[src/rtl/nn_mem_loader.sv]
`default_nettype none
// ============================================================================
// Module      : nn_mem_loader
// Description : Stream-to-BRAM loader that fills network memory (weights,
//               biases, inputs) from a valid/ready word stream ahead of a
//               neuron-calculation pass.
//               Optional macro NN_LOADER_CHECKSUM_EN adds a running checksum
//               and a trailer word that is compared against it.
// Revision    : 1.0 - initial release
// ============================================================================
`timescale 1ns/1ps

module nn_mem_loader #(
    parameter  int ADDR_LEN = 4,
    parameter  int DATA_LEN = 32,
    localparam int AW       = (ADDR_LEN > 1) ? $clog2(ADDR_LEN) : 1
) (
    input  logic                clk_i,
    input  logic                reset_i,
    input  logic                start_i,
    input  logic [AW-1:0]       base_addr_i,
    input  logic [AW:0]         count_i,
    input  logic                abort_i,
    input  logic                s_valid_i,
    input  logic [DATA_LEN-1:0] s_data_i,
    output logic                s_ready_o,
    output logic                ram_wr_ena_o,
    output logic [AW-1:0]       ram_wr_addr_o,
    output logic [DATA_LEN-1:0] ram_wr_data_o,
    output logic                busy_o,
    output logic                done_o,
    output logic                err_o,
    output logic [31:0]         csum_o
);

    localparam logic [1:0] c_ST_IDLE    = 2'd0;
    localparam logic [1:0] c_ST_LOAD    = 2'd1;
    localparam logic [1:0] c_ST_TRAILER = 2'd2;

`ifdef NN_LOADER_CHECKSUM_EN
    localparam logic c_CSUM_EN = 1'b1;
`else
    localparam logic c_CSUM_EN = 1'b0;
`endif

    localparam logic [AW+1:0] c_DEPTH = ADDR_LEN[AW+1:0];
    localparam logic [AW:0]   c_ONE   = {{AW{1'b0}}, 1'b1};

    logic [1:0]          r_state;
    logic [1:0]          w_state_nxt;
    logic [AW-1:0]       r_addr;
    logic [AW:0]         r_remain;
    logic                r_wr_ena;
    logic [AW-1:0]       r_wr_addr;
    logic [DATA_LEN-1:0] r_wr_data;
    logic                r_busy;
    logic                r_done;
    logic                r_err;
    logic [31:0]         r_csum;

    logic                w_ready;
    logic                w_data_hs;
    logic                w_trl_hs;
    logic                w_start_acc;
    logic [AW+1:0]       w_end;
    logic                w_range_err;
    logic                w_empty;
    logic                w_last;
    logic                w_done_nxt;
    logic                w_busy_nxt;

    // Range check is done one bit wider than count so base+count cannot wrap.
    assign w_end       = {2'b00, base_addr_i} + {1'b0, count_i};
    assign w_range_err = (w_end > c_DEPTH);
    assign w_empty     = (count_i == '0);
    assign w_last      = (r_remain == c_ONE);
    assign w_start_acc = (r_state == c_ST_IDLE) && start_i && !abort_i;

    // ---------------- state register ----------------
    always_ff @(posedge clk_i or posedge reset_i) begin
        if (reset_i) begin
            r_state <= c_ST_IDLE;
        end else begin
            r_state <= w_state_nxt;
        end
    end

    // ---------------- next-state logic ----------------
    always_comb begin
        w_state_nxt = r_state;
        case (r_state)
            c_ST_IDLE: begin
                if (w_start_acc && !w_range_err) begin
                    if (w_empty) begin
                        w_state_nxt = c_CSUM_EN ? c_ST_TRAILER : c_ST_IDLE;
                    end else begin
                        w_state_nxt = c_ST_LOAD;
                    end
                end
            end
            c_ST_LOAD: begin
                if (abort_i) begin
                    w_state_nxt = c_ST_IDLE;
                end else if (w_data_hs && w_last) begin
                    w_state_nxt = c_CSUM_EN ? c_ST_TRAILER : c_ST_IDLE;
                end
            end
            c_ST_TRAILER: begin
                if (abort_i || w_trl_hs) begin
                    w_state_nxt = c_ST_IDLE;
                end
            end
            default: w_state_nxt = c_ST_IDLE;
        endcase
    end

    // ---------------- output / strobe logic ----------------
    // Abort gates ready combinationally so no word is consumed in the abort cycle.
    always_comb begin
        w_ready    = (r_state != c_ST_IDLE) && !abort_i;
        w_data_hs  = w_ready && s_valid_i && (r_state == c_ST_LOAD);
        w_trl_hs   = w_ready && s_valid_i && (r_state == c_ST_TRAILER);
        w_done_nxt = (w_start_acc && (w_range_err || (w_empty && !c_CSUM_EN)))
                   || (w_data_hs && w_last && !c_CSUM_EN)
                   || w_trl_hs;
        w_busy_nxt = w_start_acc || ((r_state != c_ST_IDLE) && !abort_i);
    end

    assign s_ready_o = w_ready;

    // ---------------- datapath ----------------
    always_ff @(posedge clk_i or posedge reset_i) begin
        if (reset_i) begin
            r_addr    <= '0;
            r_remain  <= '0;
            r_wr_ena  <= 1'b0;
            r_wr_addr <= '0;
            r_wr_data <= '0;
            r_busy    <= 1'b0;
            r_done    <= 1'b0;
            r_err     <= 1'b0;
            r_csum    <= '0;
        end else begin
            r_wr_ena <= w_data_hs;
            r_done   <= w_done_nxt;
            r_busy   <= w_busy_nxt;
            if (w_start_acc) begin
                r_addr   <= base_addr_i;
                r_remain <= count_i;
                r_err    <= w_range_err;
                r_csum   <= '0;
            end else if (w_data_hs) begin
                r_wr_addr <= r_addr;
                r_wr_data <= s_data_i;
                r_addr    <= r_addr + 1'b1;
                r_remain  <= r_remain - 1'b1;
`ifdef NN_LOADER_CHECKSUM_EN
                r_csum    <= r_csum + 32'(s_data_i);
`endif
            end
`ifdef NN_LOADER_CHECKSUM_EN
            if (w_trl_hs) begin
                r_err <= (32'(s_data_i) != r_csum);
            end
`endif
        end
    end

    assign ram_wr_ena_o  = r_wr_ena;
    assign ram_wr_addr_o = r_wr_addr;
    assign ram_wr_data_o = r_wr_data;
    assign busy_o        = r_busy;
    assign done_o        = r_done;
    assign err_o         = r_err;
    assign csum_o        = r_csum;

endmodule

`default_nettype wire

[config.mk]
export PLATFORM = ihp-sg13g2
export DESIGN_NAME = nn_mem_loader
export DESIGN_NICKNAME = d
export VERILOG_FILES = /design/src/rtl/nn_mem_loader.sv
export SDC_FILE = /design/constraint.sdc
export NUM_CORES = 1
export LEC_CHECK = 0
export BUFFER_PORTS_ARGS = -buffer_cell sg13g2_buf_4
export CAP_MARGIN = 0
export CORE_UTILIZATION = 45
export CTS_CLUSTER_DIAMETER = 40
export DETAILED_ROUTE_END_ITERATION = 10
export GPL_TIMING_DRIVEN = 0
export HOLD_SLACK_MARGIN = 0.1
export PLACE_DENSITY = 0.8
export SETUP_SLACK_MARGIN = 0.1
export SLEW_MARGIN = 30
export SYNTH_ARGS = -nofsm -noshare
export SYNTH_HDL_FRONTEND = slang
export SYNTH_SLANG_ARGS = --single-unit
[constraint.sdc]
create_clock -name clk_i -period 1.25 [get_ports clk_i]
set_input_delay 0.1875 -clock clk_i [delete_from_list [all_inputs] [get_ports clk_i]]
set_output_delay 0.1875 -clock clk_i [all_outputs]
set_load 0.01 [all_outputs]
==> flow_metrics.tcl <==
set metrics [dict create \
    netlist_top_cells_area "dfrbpq_1, mux2_1, buf_1" \
    status "completed" \
    p_seq_share_pct 62.2 \
    finalSetupTns_ns 0 \
    grt_pass1_wl_mm 11.8 \
    clk_latency_ns 0.23 \
    post-synth-top-area-fraction_pct 60.4 \
    yosys-top-cells-count "dfrbpq_1, mux2_1, buf_1" \
    antenna_found_initial 0 \
    crit_fanout 8 \
    hold_viol_final 0 \
    required_ns 1.36 \
    path_delay_family "buffers and inverters" \
    core_region_area_um2 7680 \
    num_rows 23 \
    p_sw_share_pct 19.2 \
    tritoncts "built" \
    cts.sinks 44 \
    finalCritPeriodShare_pct 83.6 \
    n_antenna_cell 0 \
    worst-setup-path-type "reg2reg" \
    yosysMostFrequentCell "dfrbpq_1" \
    crit_chain "nand3b_1 -> buf_4 -> buf_16 -> buf_16 -> buf_1 -> mux2_1" \
    post_drt_wl_per_cell_um 25.0 \
    portBuffers 80 \
    drv_cap 0 \
    start_util_pct 46.5 \
    crit_path_start_kind "register" \
    synth_cell_types 20 \
    metal4WireLength_um 2 \
    drv_slew 0 \
    relSlewSlack_pct 90.7 \
    setup_viol 0 \
    drt_first_pass_iters 4 \
    path_clk_slew_ns 0.04 \
    synth_area_um2 3570 \
    cts_max_path_buffers 2 \
    clockPowerShare_pct 13.7 \
    ant_nets 0 \
    fillers 352 \
    place_ws_ns 0.108 \
    route.detailed.drc 0 \
    grt_max_degree 9 \
    fin_nets 342 \
    synth_largest_area_cell "dfrbpq_1" \
    wl_metal3_mm 3.70 \
    overflow 0 \
    drive_gt1_share_pct 32.1 \
    taps 0 \
    gp_congestion 0.533 \
    cts_made_buffers 9 \
    vias 1455 \
    worstSetupEndpointType "register" \
    r2r_slack_ns 0.21 \
    min_period_ns 1.04 \
    drtIter0Drc 39 \
    p_comb_share_pct 24.0 \
    fp.dieW_um 124 \
    power_density_nw_per_um2 810 \
    ys_seq_elements 44 \
    grtUsageTotal_pct 7.00 \
    path_common_cell "buf_16" \
    syn_inst 164 \
    postCtsResizedCells 0 \
    min-delay-path-class "in2reg" \
    fanout_violations 0 \
    dieArea_um2 15400 \
    wl_mm 7.54 \
    finClkSkew_ns 0.00265 \
    seq_area_frac_synth_pct 60.4 \
    timing.fmax_ghz 0.957 \
    cp_num_buf_inv 4 \
    cp.arrival_ns 1.16 \
    irDropWorstVdd_uv 4590 \
    rsz0062_at_grt "no" \
    die_h_um 124 \
    first_global_vias 1665 \
    p_switching_uw 812 \
    avgSynthCellArea_um2 21.8 \
    cts_root_buffer "buf_4" \
    p_leak_uw 0.198 \
    p_int_uw 3420 \
    worstMarginPinSlew_ns 0.233 \
    synthFlopType "dfrbpq_1" \
    hpwl_mm 6.30 \
    area_growth_pct 46.3 \
    pin_count 113 \
    cp_slowest_stage_delay_ns 0.21 \
    slowest_stage "buf_1" \
    h-tree-depth 3 \
    finalWorstSetupSlack_ns 0.205 \
    vias_per_cell 4.82 \
    yosysWarnings 1 \
    wl_metal2_mm 3.84 \
]
-- registers in the layout, indices dropped and copies added, names as in the netlist --
signal / cells
r_addr: 2
r_remain: 3
r_state: 1
ram_wr_data_o: 32
busy_o: 1
err_o: 1
ram_wr_addr_o: 2
ram_wr_ena_o: 1
done_o: 1
-- worst paths after layout --
check,cells after the start,endpoint,from
worst max-delay path,6,ram_wr_data_o[30],r_state[0]
worst min-delay path,3,r_addr[0],base_addr_i[0]
worst max register to register,6,ram_wr_data_o[30],r_state[0]
worst min register to register,2,r_remain[0],r_remain[0]
max in group asynchronous,5,r_addr[0],reset_i
min in group asynchronous,4,r_state[0],reset_i
-- through the flow --
stage / cells / util, % / total power (µW) / instance area (µm²) / hold WS, ns
3_5_place_dp: 288 / 65.8 / 3690 / 5050 / 0.310
4_1_cts: 302 / 68.0 / 4280 / 5220 / 0.123
2_1_floorplan: 195 / - / 3020 / 3800 / 0.243
5_1_grt: 302 / 68.0 / 4420 / 5220 / 0.123
3_3_place_gp: 275 / 64.6 / 3660 / 4960 / 0.292
6_report: 302 / 68.0 / 4230 / 5220 / 0.133
-- cell families after synthesis --
group / Yosys count / synth area share [%]
flip-flops: 44 / 60.4
buffers and inverters: 44 / 11.4
multiplexers: 34 / 17.3
AND/OR/NAND/NOR: 23 / 5.54
AO/OA/AOI/OAI: 16 / 4.32
XOR/XNOR: 2 / 0.813
other: 1 / 0.203
-- final cells by class --
cell class	instances	area (µm²)	share of cell area, %
repair buffers	94	1270	24.4
flip-flops and latches	44	2160	41.3
clock inverters	4	21.8	0.417
inverters	6	34.5	0.660
multi-input cells	75	998	19.1
tie cells	32	232	4.45
plain buffers	38	376	7.19
clock buffers	9	131	2.50
-- per-layer routing --
layer	global-route usage, %	vias to the layer above	part of all wire, %
Metal2	17.0	653	51
Metal4	0	0	0.027
Metal3	11.7	3	49
Metal1	-	799	-
Metal5	0	-	0
-- what timing repair did --
item,in CTS,in global routing
setup endpoints to repair,0,0
hold endpoints to repair,1,0
setup buffers,0,0
hold buffers,1,0
-- power by group through the flow --
stage	clock (µW)	combinational, µW	sequential (µW)
4_1_cts	601	1040	2640
2_1_floorplan	0	316	2710
5_1_grt	655	1100	2670
3_5_place_dp	0	1030	2660
3_3_place_gp	0	1010	2640
6_report	581	1020	2630
-- placed cells by master, fill, tap and decap left out, drive strengths merged --
cell	instances
a21o	1
o21ai	7
nor4	2
dlygate4sd3	1
nor2	8
mux2	34
nor2b	1
nand3	3
nand3b	2
a22oi	3
a21oi	5
dfrbpq	44
buf	140
nand2	6
xor2	2
and2	1
tielo	32
inv	10
-- worst register-to-register path: stages (launching register included) --
cell      delay (ns)
dfrbpq_1        0.20
nand3b_1        0.06
buf_4           0.11
buf_16          0.08
buf_16          0.06
buf_1           0.21
mux2_1          0.21
(Power assumes the default switching activity.)
